==> src/rtl/calc_pkg.sv <==
// calc_pkg: op codes shared with the entry FSM's 3-bit op field, and the
// execute-stage state encoding.
package calc_pkg;

    localparam logic [2:0] OP_ADD = 3'b001;
    localparam logic [2:0] OP_SUB = 3'b010;
    localparam logic [2:0] OP_MUL = 3'b011;

    typedef enum logic [2:0] {
        ST_IDLE,
        ST_CHECK,
        ST_CONV,
        ST_EXEC,
        ST_DABBLE,
        ST_DONE
    } calc_state_t;

endpackage

==> src/rtl/calc_execute_seq_dabble.sv <==
// bcd_double_dabble: sequential binary-to-BCD converter (shift-and-add-3).
// Ports:
//   i_Clk, i_Rst_n  clock, synchronous active-low reset
//   load            start a conversion of bin
//   bin             binary input, BIN_WIDTH bits
//   bcd             BCD digits, RESULT_DIGITS nibbles
//   valid           high for one cycle, exactly BIN_WIDTH cycles after load
module bcd_double_dabble #(
    parameter int BIN_WIDTH     = 14,
    parameter int RESULT_DIGITS = 4
) (
    input  logic                         i_Clk,
    input  logic                         i_Rst_n,
    input  logic                         load,
    input  logic [BIN_WIDTH-1:0]         bin,
    output logic [4*RESULT_DIGITS-1:0]   bcd,
    output logic                         valid
);

    localparam int SW = 4*RESULT_DIGITS + BIN_WIDTH;
    localparam int CW = $clog2(BIN_WIDTH + 1);

    logic [SW-1:0] shift_q;
    logic [CW-1:0] cnt_q;
    logic          active_q;

    function automatic logic [SW-1:0] dabble_step(input logic [SW-1:0] s);
        logic [SW-1:0] t;
        t = s;
        for (int d = 0; d < RESULT_DIGITS; d++) begin
            if (t[BIN_WIDTH + 4*d +: 4] >= 4'd5)
                t[BIN_WIDTH + 4*d +: 4] = t[BIN_WIDTH + 4*d +: 4] + 4'd3;
        end
        return t << 1;
    endfunction

    // The first shift happens on the load edge itself, so the last of the
    // BIN_WIDTH shifts lands just before the valid cycle.
    always_ff @(posedge i_Clk) begin
        if (!i_Rst_n) begin
            shift_q  <= '0;
            cnt_q    <= '0;
            active_q <= 1'b0;
        end else if (load) begin
            shift_q  <= dabble_step({{(4*RESULT_DIGITS){1'b0}}, bin});
            cnt_q    <= CW'(BIN_WIDTH - 1);
            active_q <= 1'b1;
        end else if (active_q) begin
            if (cnt_q != '0) begin
                shift_q <= dabble_step(shift_q);
                cnt_q   <= cnt_q - 1'b1;
            end else begin
                active_q <= 1'b0;
            end
        end
    end

    assign bcd   = shift_q[SW-1 -: 4*RESULT_DIGITS];
    assign valid = active_q && (cnt_q == '0);

endmodule

==> src/rtl/calc_execute_seq.sv <==
// calc_execute_seq: calculator execute stage. Latches two BCD operands and an
// op, validates them, converts to binary, runs add/sub/shift-add multiply and
// converts the result back to BCD, then pulses o_Done for one cycle.
// Ports:
//   i_Clk, i_Rst_n             clock, synchronous active-low reset
//   i_Start                    request pulse, sampled only in IDLE
//   i_Operand_A, i_Operand_B   BCD operands, MS digit in top nibble
//   i_Op                       OP_ADD / OP_SUB / OP_MUL
//   o_Busy, o_Done             status; o_Done is a one-cycle pulse
//   o_Result_BCD, o_Negative, o_Error   registered on entry to DONE, held
//
// state  | meaning
// IDLE   | waiting for i_Start
// CHECK  | validate digits and op
// CONV   | BCD operands to binary
// EXEC   | add/sub (1 cycle) or shift-add multiply (MUL_BITS cycles)
// DABBLE | binary result to BCD
// DONE   | o_Done pulse, result visible
module calc_execute_seq
    import calc_pkg::*;
#(
    parameter int OPERAND_DIGITS = 2,
    parameter int RESULT_DIGITS  = 4,
    parameter int MUL_BITS       = 7,
    parameter int BIN_WIDTH      = 14
) (
    input  logic                        i_Clk,
    input  logic                        i_Rst_n,
    input  logic                        i_Start,
    input  logic [4*OPERAND_DIGITS-1:0] i_Operand_A,
    input  logic [4*OPERAND_DIGITS-1:0] i_Operand_B,
    input  logic [2:0]                  i_Op,
    output logic                        o_Busy,
    output logic                        o_Done,
    output logic [4*RESULT_DIGITS-1:0]  o_Result_BCD,
    output logic                        o_Negative,
    output logic                        o_Error
);

    localparam int OW  = 4*OPERAND_DIGITS;
    localparam int RW  = 4*RESULT_DIGITS;
    localparam int MCW = $clog2(MUL_BITS + 1);

    calc_state_t state_q, state_d;

    logic [OW-1:0]        a_bcd_q, b_bcd_q;
    logic [2:0]           op_q;
    logic [BIN_WIDTH-1:0] op_a_q;     // multiplicand, shifted left during multiply
    logic [MUL_BITS-1:0]  op_b_q;     // multiplier, shifted right during multiply
    logic [BIN_WIDTH-1:0] acc_q;
    logic [MCW-1:0]       mul_cnt_q;
    logic                 neg_q;
    logic [RW-1:0]        result_q;
    logic                 negative_q;
    logic                 error_q;

    logic                 check_err;
    logic [BIN_WIDTH-1:0] mul_sum;
    logic                 dd_load;
    logic [BIN_WIDTH-1:0] dd_bin;
    logic [RW-1:0]        dd_bcd;
    logic                 dd_valid;

    function automatic logic bcd_ok(input logic [OW-1:0] v);
        logic ok;
        ok = 1'b1;
        for (int k = 0; k < OPERAND_DIGITS; k++)
            if (v[4*k +: 4] > 4'd9) ok = 1'b0;
        return ok;
    endfunction

    function automatic logic [MUL_BITS-1:0] bcd_to_bin(input logic [OW-1:0] v);
        logic [MUL_BITS-1:0] r;
        r = '0;
        for (int k = OPERAND_DIGITS - 1; k >= 0; k--)
            r = r * MUL_BITS'(10) + MUL_BITS'(v[4*k +: 4]);
        return r;
    endfunction

    assign check_err = !bcd_ok(a_bcd_q) || !bcd_ok(b_bcd_q) ||
                       !(op_q == OP_ADD || op_q == OP_SUB || op_q == OP_MUL);
    assign mul_sum   = acc_q + (op_b_q[0] ? op_a_q : '0);

    bcd_double_dabble #(
        .BIN_WIDTH     (BIN_WIDTH),
        .RESULT_DIGITS (RESULT_DIGITS)
    ) u_dabble (
        .i_Clk   (i_Clk),
        .i_Rst_n (i_Rst_n),
        .load    (dd_load),
        .bin     (dd_bin),
        .bcd     (dd_bcd),
        .valid   (dd_valid)
    );

    always_ff @(posedge i_Clk) begin
        if (!i_Rst_n) state_q <= ST_IDLE;
        else          state_q <= state_d;
    end

    always_comb begin
        state_d = state_q;
        dd_load = 1'b0;
        dd_bin  = '0;
        o_Busy  = 1'b0;
        o_Done  = 1'b0;
        case (state_q)
            ST_IDLE: begin
                if (i_Start) state_d = ST_CHECK;
            end
            ST_CHECK: begin
                o_Busy  = 1'b1;
                state_d = check_err ? ST_DONE : ST_CONV;
            end
            ST_CONV: begin
                o_Busy  = 1'b1;
                state_d = ST_EXEC;
            end
            ST_EXEC: begin
                o_Busy = 1'b1;
                if (op_q == OP_MUL) begin
                    // Last partial product is folded in combinationally so the
                    // converter starts on the final multiply cycle.
                    if (mul_cnt_q == '0) begin
                        dd_load = 1'b1;
                        dd_bin  = mul_sum;
                        state_d = ST_DABBLE;
                    end
                end else begin
                    dd_load = 1'b1;
                    if (op_q == OP_ADD)
                        dd_bin = op_a_q + BIN_WIDTH'(op_b_q);
                    else if (op_a_q >= BIN_WIDTH'(op_b_q))
                        dd_bin = op_a_q - BIN_WIDTH'(op_b_q);
                    else
                        dd_bin = BIN_WIDTH'(op_b_q) - op_a_q;
                    state_d = ST_DABBLE;
                end
            end
            ST_DABBLE: begin
                o_Busy = 1'b1;
                if (dd_valid) state_d = ST_DONE;
            end
            ST_DONE: begin
                o_Done  = 1'b1;
                state_d = ST_IDLE;
            end
            default: state_d = ST_IDLE;
        endcase
    end

    always_ff @(posedge i_Clk) begin
        if (!i_Rst_n) begin
            a_bcd_q    <= '0;
            b_bcd_q    <= '0;
            op_q       <= '0;
            op_a_q     <= '0;
            op_b_q     <= '0;
            acc_q      <= '0;
            mul_cnt_q  <= '0;
            neg_q      <= 1'b0;
            result_q   <= '0;
            negative_q <= 1'b0;
            error_q    <= 1'b0;
        end else begin
            case (state_q)
                ST_IDLE: begin
                    if (i_Start) begin
                        a_bcd_q <= i_Operand_A;
                        b_bcd_q <= i_Operand_B;
                        op_q    <= i_Op;
                    end
                end
                ST_CHECK: begin
                    if (check_err) begin
                        result_q   <= '0;
                        negative_q <= 1'b0;
                        error_q    <= 1'b1;
                    end
                end
                ST_CONV: begin
                    op_a_q    <= BIN_WIDTH'(bcd_to_bin(a_bcd_q));
                    op_b_q    <= bcd_to_bin(b_bcd_q);
                    acc_q     <= '0;
                    mul_cnt_q <= MCW'(MUL_BITS - 1);
                end
                ST_EXEC: begin
                    neg_q <= (op_q == OP_SUB) && (op_a_q < BIN_WIDTH'(op_b_q));
                    if (op_q == OP_MUL) begin
                        acc_q  <= mul_sum;
                        op_a_q <= op_a_q << 1;
                        op_b_q <= op_b_q >> 1;
                        if (mul_cnt_q != '0) mul_cnt_q <= mul_cnt_q - 1'b1;
                    end
                end
                ST_DABBLE: begin
                    if (dd_valid) begin
                        result_q   <= dd_bcd;
                        negative_q <= neg_q;
                        error_q    <= 1'b0;
                    end
                end
                default: ;
            endcase
        end
    end

    assign o_Result_BCD = result_q;
    assign o_Negative   = negative_q;
    assign o_Error      = error_q;

endmodule

==> config.mk <==
export PLATFORM = ihp-sg13g2
export DESIGN_NAME = calc_execute_seq
export DESIGN_NICKNAME = d
export VERILOG_FILES = /design/src/rtl/calc_pkg.sv /design/src/rtl/calc_execute_seq_dabble.sv /design/src/rtl/calc_execute_seq.sv
export SDC_FILE = /design/constraint.sdc
export NUM_CORES = 1
export LEC_CHECK = 0
export CAP_MARGIN = 20
export CORE_ASPECT_RATIO = 1.5
export CORE_MARGIN = 22
export CORE_UTILIZATION = 40
export CTS_BUF_LIST = sg13g2_buf_8
export DETAILED_ROUTE_END_ITERATION = 7
export DONT_BUFFER_PORTS = 1
export SLEW_MARGIN = 20
export SYNTH_ARGS = -nofsm -noshare
export SYNTH_HDL_FRONTEND = slang
export SYNTH_HIERARCHICAL = 1
export SYNTH_SLANG_ARGS = --single-unit
==> constraint.sdc <==
create_clock -name i_Clk -period 2.4 [get_ports i_Clk]
set_clock_uncertainty 0.15 [all_clocks]
set_input_delay 0.48 -clock i_Clk [delete_from_list [all_inputs] [get_ports i_Clk]]
set_output_delay 0.48 -clock i_Clk [all_outputs]
set_load 0.05 [all_outputs]
==> Word-level counts from Yosys, hierarchy flattened <==
Index checks and enable logic that the tools add are counted.
{ "op_classes": {"shift": 0, "add_sub_neg": 12, "magnitude_cmp": 10, "div": 0, "multipliers": 2, "n_bitwise": 1, "n_mux": 52, "n_reduce_logical": 27, "n_eq_ne": 14} }
{ "op_table": {"columns": ["operator", "count"], "rows": [
  ["$mux 14", 8],
  ["$pmux 14 s2", 2],
  ["$mux 15", 3],
  ["$mux 16", 2],
  ["$pmux 16 s2", 1],
  ["$mux 3", 8],
  ["$mux 4", 6],
  ["$ge 4x3->1 const B", 4],
  ["$gt 4x4->1 const B", 4],
  ["$mux 1", 16],
  ["$pmux 3 s5", 1],
  ["$add 14x14->14", 1],
  ["$add 14x7->14", 1],
  ["$add 7x4->7", 2],
  ["$ge 14x7->1", 1],
  ["$lt 14x7->1", 1],
  ["$pmux 7 s2", 1],
  ["$sub 14x7->14", 1],
  ["$sub 7x14->14", 1],
  ["$add 4x2->4 const B", 3],
  ["$eq 3x2->1 const B", 4],
  ["$mul 4x3->6 const B", 2],
  ["$ne 2x2->1 const B", 5],
  ["$reduce_and 3->1", 3],
  ["21 further kinds", 37]
]} }
{ "totals": {"register_bits": 113, "memories": 0, "latchBits": 0, "in_bits": 22, "mem_bits_ro": 0, "word_cells": 135, "mem_bits_rw": 0} }

==> Longest topological paths before layout <==
Gate-level depths: netlist (run 1).
{ "logic_depth": {"depth_word": 8, "mapped_depth": 15} }

==> Hierarchy <==
Netlist (run 1), hierarchy kept.
{ "by_module_without_submodules": {"columns": ["module", "area_per_inst_um2", "instances", "cells_per_inst", "seq_area_each_um2"], "rows": [
  ["calc_execute_seq", 11919.6, 1, 909, 3870.1],
  ["bcd_double_dabble", 3450.6, 1, 225, 1665.6]
]} }

==> Worst setup path before layout (run 1) <==
No wires, ideal clock.
{ "synth_path": {"kind": "reg2reg", "start": "reg op_a_q[1]", "end": "reg u_dabble.shift_q[6]", "synth_period_minus_slack_ns": 1.886, "arrival_time_ns": 1.606, "path_buffers": 2, "setup_ns": 0.130, "path_stages_with_launch": 15, "slack_ns": 0.514, "cell_sequence": "dfrbpq_1 -> nor2b_1 -> a221oi_1 -> buf_2 -> o21ai_1 -> nand3_1 -> a22oi_1 -> buf_4 -> mux2_1 -> o21ai_1 -> xor2_1 -> nand2_1 -> o21ai_1 -> o21ai_1 -> nor3_1"} }
{ "synth_between": {"elab_chain_cells": 6} }
{ "synth_lines": {"columns": ["element", "line", "text"], "rows": [
  ["start, declared", "calc_execute_seq.sv:48", "logic [BIN_WIDTH-1:0] op_a_q;"],
  ["start signal, assigned", "calc_execute_seq.sv:182", "op_a_q <= BIN_WIDTH'(bcd_to_bin(a_bcd_q));"],
  ["start signal, assigned", "calc_execute_seq.sv:191", "op_a_q <= op_a_q << 1;"],
  ["$sub 7x14->14 (tied with other cells)", "calc_execute_seq.sv:136", "dd_bin = BIN_WIDTH'(op_b_q) - op_a_q;"],
  ["$mux 14 / $add 14x14->14 (equally long branches)", "calc_execute_seq.sv:133, calc_execute_seq.sv:82", null],
  ["$mux 14, on equally long branches", "calc_execute_seq.sv:131, calc_execute_seq.sv:124", null],
  ["$mux 14 (*)", "calc_execute_seq.sv:121", "if (op_q == OP_MUL) begin"],
  ["$mux 14 (*)", "calc_execute_seq.sv:107", "case (state_q)"],
  ["net dd_bin[5]", "calc_execute_seq.sv:60", "logic [BIN_WIDTH-1:0] dd_bin;"],
  ["$mux 15 (*)", "calc_execute_seq_dabble.sv:44", "end else if (load) begin"],
  ["end signal, assigned", "calc_execute_seq_dabble.sv:45", "shift_q <= dabble_step({{(4*RESULT_DIGITS){1'b0}}, bin});"],
  ["end signal, assigned", "calc_execute_seq_dabble.sv:50", "shift_q <= dabble_step(shift_q);"],
  ["end, declared", "calc_execute_seq_dabble.sv:23", "logic [SW-1:0] shift_q;"]
]} }
The timed path passes the listed nets; every way through them passes the cells marked *.
A chain may end at the register's enable or synchronous reset.

==> Worst setup path in the final report (run 1) <==
{ "layout_path": {"start": "reg op_a_q[0]", "end": "reg u_dabble.shift_q[10]"} }
The elaborated chain is that of the path after synthesis.

==> impl_metrics.yaml, run 1 <==
timing:
  max_slew_margin_pct: 79.55
  tns_ns: 0
  hold_violations: 0
  drv_fanout: 1
  setup_viol: 0
  grt_setup_unrepaired: "false"
  post-route-min-period_ns: 2.216
  post-route-period-util_pct: 92.33
  drv_slew: 0
  worst_pin_slew_ns: 0.5128
  fmaxAchievable_mhz: 451.3
layout:
  regArea_um2: 5536
  layout.nets: 1292
  antenna_cells: 0
  syn2layout_area_growth_pct: 9.915
  multiInputGateArea_um2: 8392
  fill_cells: 2387
  drive_above_1_share_pct: 5.690
  final_core_util_pct: 44.39
run:
  max_cap_viol_count: 0
drt:
  wl_metal4_um: 1661
  top_layer: "Metal5"
  routedWlPerCell_um: 24.67
  firstDrtPassIters: 4
  final_antenna_net_count: 0
  routed_wl_um: 31650
  vias: 7979
  route.detailed.drc: 0
  drt_iter0_drc: 568
  wl_metal2_um: 18320
  dr_wl_metal3_um: 11640
  vias_per_cell: 6.219
floorplan:
  start_util_pct: 40.38
  placementRows: 63
  fp.dieH_um: 284.1
  dieArea_um2: 57970
  fp.coreArea_um2: 38060
  n_tap_cell: 0
  die_w_um: 204.1
  ios: 42
logic_synthesis:
  synth_compound_area_share_pct: 17.25
  ys_seq_elements: 113
  syn-mean-instance-area_um2: 13.56
  synthDistinctLibCells: 38
  synth_area_leaders: "dfrbpq_1 36%, o21ai_1 6.8%, a21oi_1 5.4%, nor2_1 5.3%, nor3_1 5.0%"
  synthCells: 1134
  ys_seq_area_share_pct: 36.02
  synth_top_area_cell: "dfrbpq_1"
  yosysTopAreaCellShare_pct: 36.02
  synth-simple-area-share_pct: 28.85
  synth_comb_area_leader: "simple AND/OR/NAND/NOR gates"
  synth_xor_xnor_area_share_pct: 4.533
  synth_ff_type: "dfrbpq_1"
  synthMuxAreaShare_pct: 3.907
  ys_warn_count: 4
  syn-cell-area_um2: 15370
clock_network:
  path_clk_slew_ns: 0.02
  numClockSinks: 113
  h-tree-depth: 5
  clock_latency_ns: 0.31
  clk_path_buf_depth: 3
  cts_tree: "done"
  cts_root_buf: "buf_8"
  cts_buffers: 49
  ctsHoldBuffers: 0
critical_path:
  slowest_stage: "dfrbpq_1"
  worst_ep_arrival_time_ns: 2.24
  crit_path_end_kind: "register"
  critPathMostFrequentCell: "o21ai_1"
  worstPathRequired_ns: 2.42
  cp_slowest_stage_delay_ns: 0.26
  worst_setup_path_start_kind: "register"
  path_buf_inv: 1
  setup.worst_path.class: "register to register"
  cp_cell_sequence: "a22oi_1, o21ai_1, a221oi_1, a21oi_1, nand3_1, buf_1, a21oi_1, mux2_1, xor2_1, o21ai_1, o21ai_1, nor3_1"
  path_delay_family: "compound AO/OA/AOI/OAI gates"
  crit_path_max_fanout: 8
power:
  p_per_area_nw_per_um2: 329.8
  ir_drop_mv: 7.052
  p_leak_nw: 1382
global_route:
  gr-total-overflow: 0
  grt_pass1_wl_um: 49070
  grt.total_usage_pct: 7.268
  grt_max_degree: 47
  grt_pass1_vias: 7448
  antenna_found_initial: 0
place:
  io_buffers: 0
  place.gp.congestion: 0.5138
  dpl.hpwl_um: 24470
status:
  violations: "max-fanout violations"
  outcome: "finished with violations"
worst_hold_path:
  worstHoldPathType: "input port to register"
## flip-flops by register name, indices dropped and copies added, names as in the netlist
register	flops
u_dabble/shift_q	29
o_Result_BCD	16
acc_q	14
op_a_q	14
a_bcd_q	8
b_bcd_q	8
op_b_q	7
u_dabble/cnt_q	4
mul_cnt_q	3
op_q	3
state_q	3
neg_q	1
o_Error	1
o_Negative	1
u_dabble/active_q	1
## what timing repair did
| item | CTS | global route |
|---|---|---|
| resized for setup | 0 | 1 |
| hold endpoints to repair | 0 | 0 |
| setup endpoints to repair | 0 | 2 |
| setup buffers | 0 | 1 |
## layout make-up
type | instances | area share [%]
multi-input cells | 860 | 49.67
flip-flops and latches | 113 | 32.76
clock buffers | 49 | 6.841
tie cells | 113 | 4.854
repair buffers | 95 | 4.134
inverters | 38 | 1.256
clock inverters | 15 | 0.4832
## cell usage after synthesis (3+ instances only)
cell	count
dfrbpq_1	113
and3_1	11
or2_1	15
nor3_1	85
xnor2_1	30
buf_2	18
buf_8	13
a21oi_1	91
and2_1	36
nor2_2	5
a21o_1	16
or4_1	9
a221oi_1	11
nand4_1	11
mux2_1	32
inv_2	3
a22oi_1	36
xor2_1	18
nand3_1	43
nand3b_1	11
o21ai_1	115
nand2b_1	27
nand2_2	3
buf_4	14
buf_1	76
nor2_1	113
nor2b_1	17
nor4_1	8
inv_1	35
nand2_1	104
or3_1	6
## routing by layer
layer,up-vias,GRT usage [%]
Metal1,4140,-
Metal5,-,0
Metal2,3607,20.69
Metal4,3,0.2367
Metal3,229,9.473
## cells in the final DEF, fill, tap and decap left out, drive strengths merged
master,instances
a21o,16
a21oi,93
a221oi,11
a22oi,36
and2,36
and3,11
buf,144
dfrbpq,113
inv,53
mux2,33
nand2,107
nand2b,27
nand3,43
nand3b,11
nand4,11
nor2,118
nor2b,18
nor3,86
nor4,8
o21ai,115
or2,16
or3,6
or4,10
tiehi,113
xnor2,30
xor2,18
## cells by family (layout without fill, tap and decap cells)
kind of cell	Yosys count	in the layout
buffers and inverters	159	197
muxes	33	33
and+or+nand+nor	508	508
other	2	113
DFF	113	113
xor gates and xnor gates	48	48
AOI/OAI and AO/OA	271	271
## worst reg2reg max path, stage by stage, from the launching register on
cell and delay (ns):
dfrbpq_1 0.26, a22oi_1 0.13, o21ai_1 0.25, a221oi_1 0.13, a21oi_1 0.11, nand3_1 0.22
buf_1 0.14, a21oi_1 0.10, mux2_1 0.21, xor2_1 0.11, o21ai_1 0.11, o21ai_1 0.08
nor3_1 0.08
## metrics by stage
step                hold slack [ns]  total power, W  setup WS [ns]  cells  instance area [um2]
floorplan                    0.1233        0.003248         0.5142   1245                16180
global placement             0.1485        0.003360         0.2585   1218                15640
detailed placement           0.1475        0.003367         0.2287   1218                15640
CTS                          0.1103        0.005601         0.2076   1282                16880
global route                 0.1191        0.005784       0.002606   1283                16900
finish                       0.1188        0.005573         0.1841   1283                16900
## final timing paths
check / cells after the start / endpoint / slack [ns] / start
setup reg to reg: 12 / u_dabble/shift_q[10] / 0.18 / op_a_q[0]
setup / recovery: 12 / u_dabble/shift_q[10] / 0.18 / op_a_q[0]
hold reg to reg: 2 / neg_q / 0.15 / neg_q
hold / removal: 1 / acc_q[12] / 0.12 / i_Rst_n
## power breakdown
group          total (W)  switching (W)  internal [W]
combinational   0.000644       0.000385      0.000259
sequential       0.00271      0.0000637       0.00265
clock            0.00222       0.000706       0.00151
No activity file was read; power rests on OpenSTA's default activity.
==> run 2: changes to the inputs <==
--- a/config.mk
+++ b/config.mk
@@ -5,6 +5,7 @@
 export SDC_FILE = /design/constraint.sdc
 export NUM_CORES = 1
 export LEC_CHECK = 0
+export ABC_AREA = 1
 export CAP_MARGIN = 20
 export CORE_ASPECT_RATIO = 1.5
 export CORE_MARGIN = 22
==> impl_metrics.yaml, run 2 <==
floorplan:
  start_util_pct: 40.60
  fp.dieH_um: 269.9
  dieArea_um2: 52500
  ios: 42
  placementRows: 59
  fp.coreArea_um2: 33510
  n_tap_cell: 0
  die_w_um: 194.6
layout:
  fill_cells: 2067
  largest_register: "u_dabble/shift_q"
  drive_above_1_share_pct: 11.61
  antenna_cells: 0
  mostFrequentLayoutCell: "a21oi_1"
  final_cells: 1257
  largest_reg_flops: 29
  layout.nets: 1266
  final_cell_mix: "147 x a21oi_1, 122 x nand2_1, 119 x inv_1"
  syn2layout_area_growth_pct: 17.42
  stdcell_area_um2: 15970
clock_network:
  clock_latency_ns: 0.30
  h-tree-depth: 5
  clk_path_buf_depth: 3
  numClockSinks: 113
  cts_tree: "done"
  cts_root_buf: "buf_8"
  cts_buffers: 49
  path_clk_slew_ns: 0.03
power:
  p_leak_nw: 1159
  power.share.clock_pct: 30.0
  p_switching_w: 0.002166
  combPwrFrac_pct: 24.8
  power_frac_seq_pct: 45.2
  p_total_w: 0.007386
  swShare_pct: 29.32
  ir_drop_mv: 23.21
  intPower_w: 0.005220
  p_per_area_nw_per_um2: 462.5
logic_synthesis:
  synth_compound_area_share_pct: 21.63
  synth_comb_area_leader: "simple AND/OR/NAND/NOR gates"
  syn-mean-instance-area_um2: 13.08
  synth-simple-area-share_pct: 25.48
  syn-cell-area_um2: 13600
  synthTopCellsByCount: "152 x a21oi_1, 126 x nand2_1, 113 x dfrbpq_1, 113 x o21ai_1, 105 x nor2_1"
  ys_seq_elements: 113
  synth_xor_xnor_area_share_pct: 2.775
  ys_seq_area_share_pct: 40.70
  synthCells: 1040
  yosysTopAreaCellShare_pct: 40.70
  synthDistinctLibCells: 32
  synth_top_area_cell: "dfrbpq_1"
  ys_warn_count: 4
  synthMuxAreaShare_pct: 0
  synth_most_common_cell: "a21oi_1"
  synth_area_leaders: "dfrbpq_1 41%, a21oi_1 10%, o21ai_1 7.5%, nand2_1 6.7%, nor2_1 5.6%"
  synth_ff_type: "dfrbpq_1"
critical_path:
  cp_slowest_stage_delay_ns: 0.22
  worst_setup_path_start_kind: "register"
  path_buf_inv: 2
  slowest_stage: "dfrbpq_2"
  path_delay_family: "simple AND/OR/NAND/NOR gates"
  crit_path_end_kind: "register"
  startpoint: "op_a_q[1]"
  setup.worst_path.class: "register to register"
  worstPathRequired_ns: 2.42
  r2r-start: "op_a_q[1]"
  crit_path_max_fanout: 4
  worst_ep_arrival_time_ns: 2.36
  critPathMostFrequentCell: "nand2_2"
drt:
  drt_iter0_drc: 398
  firstDrtPassIters: 4
  dr_wl_metal3_um: 9596
  wl_metal4_um: 1099
  vias: 7067
  wl_metal2_um: 14970
  routed_wl_um: 25670
  routedWlPerCell_um: 20.42
  vias_per_cell: 5.622
  route.detailed.drc: 0
  final_antenna_net_count: 0
timing:
  setup_viol: 0
  tns_ns: 0
  fmaxAchievable_mhz: 427.3
  post-route-min-period_ns: 2.340
  drv_slew: 0
  max_slew_margin_pct: 81.81
  grt_setup_unrepaired: "true"
  hold_violations: 0
  drv_fanout: 1
  worst_pin_slew_ns: 0.4560
  post-route-period-util_pct: 97.51
place:
  dpl.hpwl_um: 19640
  dp_cells: 1166
  io_buffers: 0
  dpl_cell_area_um2: 14420
  place.gp.congestion: 0.5009
status:
  outcome: "finished with violations"
  violations: "max-fanout violations"
run:
  max_cap_viol_count: 0
global_route:
  grt_max_degree: 51
  grt.total_usage_pct: 6.596
  busiest_layer: "Metal2"
  grt_pass1_wl_um: 40990
  antenna_found_initial: 0
  metal3_usage_pct: 8.933
  grtUsagemetal4_pct: 0.1783
  grtUsagemetal2_pct: 18.47
  gr-total-overflow: 0
  grt_pass1_vias: 6687
worst_hold_path:
  worstHoldPathType: "input port to register"
  min-delay-start: "i_Rst_n"
-- run 2: kinds of logic (layout without fill, tap and decap cells) --
group,after synthesis,after routing
buffers and inverters,183,289
and+or+nand+nor,410,410
DFF,113,113
AOI/OAI and AO/OA,306,306
other,2,113
xor gates and xnor gates,26,26
-- run 2: power groups by stage --
stage                     Combinational, W  Clock [W]  Sequential, W
after global placement             0.00171          0        0.00336
after global routing               0.00205    0.00236        0.00337
after detailed placement           0.00172          0        0.00336
final                              0.00183    0.00222        0.00334
after CTS                          0.00173    0.00225        0.00335
after floorplan                    0.00133          0        0.00329
-- run 2: path summary, 6_finish.rpt --
kind	end	slack [ns]	cells past startpoint
setup reg to reg	u_dabble/shift_q[14]	0.06	25
hold / removal	o_Result_BCD[3]	0.12	2
setup / recovery	u_dabble/shift_q[14]	0.06	25
hold reg to reg	a_bcd_q[0]	0.14	2
-- run 2: final cells by class --
class                      instances  area [um2]  share of cell area, %
multi-input combinational        742        6842                  42.84
sequential                       113        5547                  34.73
clock buffer                      49        1156                  7.236
timing repair buffer             110       865.5                  5.419
tie                              113       820.1                  5.135
inverter                         115       660.4                  4.135
clock inverter                    15       81.65                 0.5112
-- run 2: timing repair --
item                       in CTS  in global routing
setup buffers                   0                 29
setup endpoints to repair       0                 13
hold buffers                    0                  0
resized for setup               0                 26
-- run 2: through the flow --
stage / setup slack (ns) / hold WS, ns / utilization, %
final: 0.05983 / 0.1234 / 47.67
after CTS: 0.008604 / 0.1088 / 46.74
after floorplan: 0.2690 / 0.1170 / -
after detailed placement: 0.02068 / 0.1374 / 43.04
after global placement: 0.05130 / 0.1352 / 43.04
after global routing: -0.1503 / 0.09384 / 47.67
-- run 2: worst register-to-register path, stage delays in order, from the launching register on --
cell and delay, ns:
dfrbpq_2 0.22, buf_8 0.09, a21oi_2 0.06, o21ai_1 0.17
nand2_2 0.09, nand2_2 0.04, nand2_2 0.07, nand2_2 0.05
nand2_2 0.05, nand3_1 0.05, nand3_1 0.10, nand2_2 0.07
nand2_2 0.06, buf_1 0.08, nand2_2 0.03, nand3_1 0.11
nand2_2 0.06, nand3_1 0.11, nand2_2 0.05, nand3_1 0.08
nand2_2 0.07, nand2_1 0.06, nand2_1 0.06, a21oi_2 0.05
nand2b_2 0.11, a21oi_2 0.07
-- run 2: routing by layer --
metal / up-vias / part of all wire [%]
Metal4: 0 / 4.3
Metal3: 155 / 37
Metal2: 3097 / 58
Metal5: - / 0
Metal1: 3815 / -
==> run 3: changes to the inputs <==
--- a/config.mk
+++ b/config.mk
@@ -7,12 +7,13 @@
 export LEC_CHECK = 0
 export ABC_AREA = 1
 export CAP_MARGIN = 20
-export CORE_ASPECT_RATIO = 1.5
+export CORE_ASPECT_RATIO = 0.9
 export CORE_MARGIN = 22
 export CORE_UTILIZATION = 40
 export CTS_BUF_LIST = sg13g2_buf_8
 export DETAILED_ROUTE_END_ITERATION = 7
 export DONT_BUFFER_PORTS = 1
+export GPL_TIMING_DRIVEN = 0
 export SLEW_MARGIN = 20
 export SYNTH_ARGS = -nofsm -noshare
 export SYNTH_HDL_FRONTEND = slang
==> impl_metrics.yaml, run 3 (same netlist as run 2, synthesis figures left out) <==
status:
  outcome: "finished with violations"
  violations: "max-fanout violations, negative setup slack"
place:
  io_buffers: 0
  dpl.hpwl_um: 23140
  place.gp.congestion: 0.5133
  dpl_worst_slack_ns: -0.2646
timing:
  fin_ws_ns: -0.2890
  hold_violations: 0
  drv_slew: 0
  grt_setup_unrepaired: "true"
  post-route-min-period_ns: 2.689
  hold-worst-slack_ns: 0.1192
  setup_viol: 13
  fmaxAchievable_mhz: 371.9
  drv_fanout: 1
  post-route-period-util_pct: 112.0
  worst_pin_slew_ns: 0.6709
  max_slew_margin_pct: 73.24
floorplan:
  start_util_pct: 40.34
  die_w_um: 238.4
  fp.coreArea_um2: 33720
  n_tap_cell: 0
  placementRows: 46
  fp.dieH_um: 218.9
  dieArea_um2: 52190
  ios: 42
layout:
  largest_reg_flops: 29
  final_cell_mix: "211 x buf_1, 138 x a21oi_1, 118 x inv_1"
  mostFrequentLayoutCell: "buf_1"
  final_core_util_pct: 50.96
  antenna_cells: 0
  drive_above_1_share_pct: 14.01
  largest_register: "u_dabble/shift_q"
  fill_cells: 2016
  layout.nets: 1394
  syn2layout_area_growth_pct: 26.33
drt:
  routed_wl_um: 32420
  firstDrtPassIters: 4
  drt_iter0_drc: 517
  final_antenna_net_count: 0
  routedWlPerCell_um: 23.41
  vias: 7859
  vias_per_cell: 5.674
  route.detailed.drc: 0
critical_path:
  r2r_slack_ns: -0.29
  crit_path_max_fanout: 6
  startpoint: "op_a_q[1]"
  crit_path_end_kind: "register"
  r2r_end: "u_dabble/shift_q[2]"
  worst_ep_arrival_time_ns: 2.72
  crit_end: "u_dabble/shift_q[2]"
  r2r-start: "op_a_q[1]"
  r2r_cells: 26
  worstPathRequired_ns: 2.43
  worst_setup_path_start_kind: "register"
  setup.worst_path.class: "register to register"
clock_network:
  numClockSinks: 113
  ctsHoldBuffers: 0
  cts_buffers: 49
  clk_path_buf_depth: 3
  cts_tree: "done"
  h-tree-depth: 5
  clock_latency_ns: 0.31
  path_clk_slew_ns: 0.02
  cts_root_buf: "buf_8"
power:
  ir_drop_mv: 21.16
  p_total_w: 0.008117
  p_leak_nw: 1114
  p_per_area_nw_per_um2: 472.3
global_route:
  grt_max_degree: 17
  grt_pass1_wl_um: 49720
  gr-total-overflow: 0
  grt.total_usage_pct: 8.105
  grt_pass1_vias: 7654
  antenna_found_initial: 0
worst_hold_path:
  worstHoldPathType: "input port to register"
run:
  max_cap_viol_count: 0
run 3: changes by cell type in the layout (fill, tap and decap cells not counted), sizes merged:
cell  change
buf     +128
run 3: metrics by stage:
step	cells	setup TNS, ns	cell area (um2)
2_1_floorplan	1151	0	14410
3_3_place_gp	1151	-1.533	14410
3_5_place_dp	1195	-5.720	14730
4_1_cts	1378	-0.07406	16990
5_1_grt	1385	-4.250	17180
6_report	1385	-2.572	17180
run 3: worst min-delay path by stage:
stage / start / end / slack [ns] / depth (start not counted)
2_1_floorplan: a_bcd_q[0] / a_bcd_q[0] / 0.12 / 2
3_3_place_gp: a_bcd_q[0] / a_bcd_q[0] / 0.14 / 2
3_5_place_dp: a_bcd_q[0] / a_bcd_q[0] / 0.14 / 2
4_1_cts: i_Rst_n / u_dabble/shift_q[5] / 0.09 / 2
5_1_grt: i_Rst_n / u_dabble/shift_q[4] / 0.09 / 2
6_report: i_Rst_n / u_dabble/shift_q[5] / 0.12 / 2
run 3: metal layers:
layer	track usage (%)	wire, um
Metal2	19.12	15750
Metal3	13.61	14760
Metal4	0.3285	1887
Metal5	0	16
run 3: layout make-up:
class / instances / area [um2] / share of cell area [%]
Buffer: 66 / 609.6 / 3.548
Clock buffer: 49 / 1156 / 6.726
Clock inverter: 15 / 81.65 / 0.4751
Inverter: 115 / 673.1 / 3.917
Multi-Input combinational cell: 742 / 6942 / 40.40
Sequential cell: 113 / 5550 / 32.30
Tie cell: 113 / 820.1 / 4.772
Timing Repair Buffer: 172 / 1352 / 7.866
run 3: where the power goes:
group | internal, W | switching (W) | total [W]
Sequential | 0.00298 | 0.000361 | 0.00334
Clock | 0.00151 | 0.000719 | 0.00223
Combinational | 0.00108 | 0.00148 | 0.00255
run 3: what timing repair did:
action,4_1_cts,5_1_grt
pin swaps,25,40
gates resized for setup,33,32
endpoints found under the setup margin,39,39
setup buffers,119,21
run 3: worst max-delay path, cell delays in order, from the launching register on:
cell      delay [ns]
dfrbpq_1        0.18
buf_8           0.09
nand2_2         0.06
buf_1           0.08
nand2_1         0.05
nand2b_1        0.05
o21ai_1         0.11
buf_1           0.11
a21o_1          0.14
nand3_1         0.07
nand4_1         0.10
buf_2           0.11
nor2_2          0.07
nand2_2         0.06
nor3_2          0.09
nand2b_1        0.13
buf_8           0.12
buf_16          0.08
a21oi_2         0.06
o21ai_1         0.11
buf_1           0.10
nand3_1         0.05
nand3_1         0.09
o21ai_1         0.06
a21oi_1         0.09
nand2b_1        0.12
a21oi_2         0.07
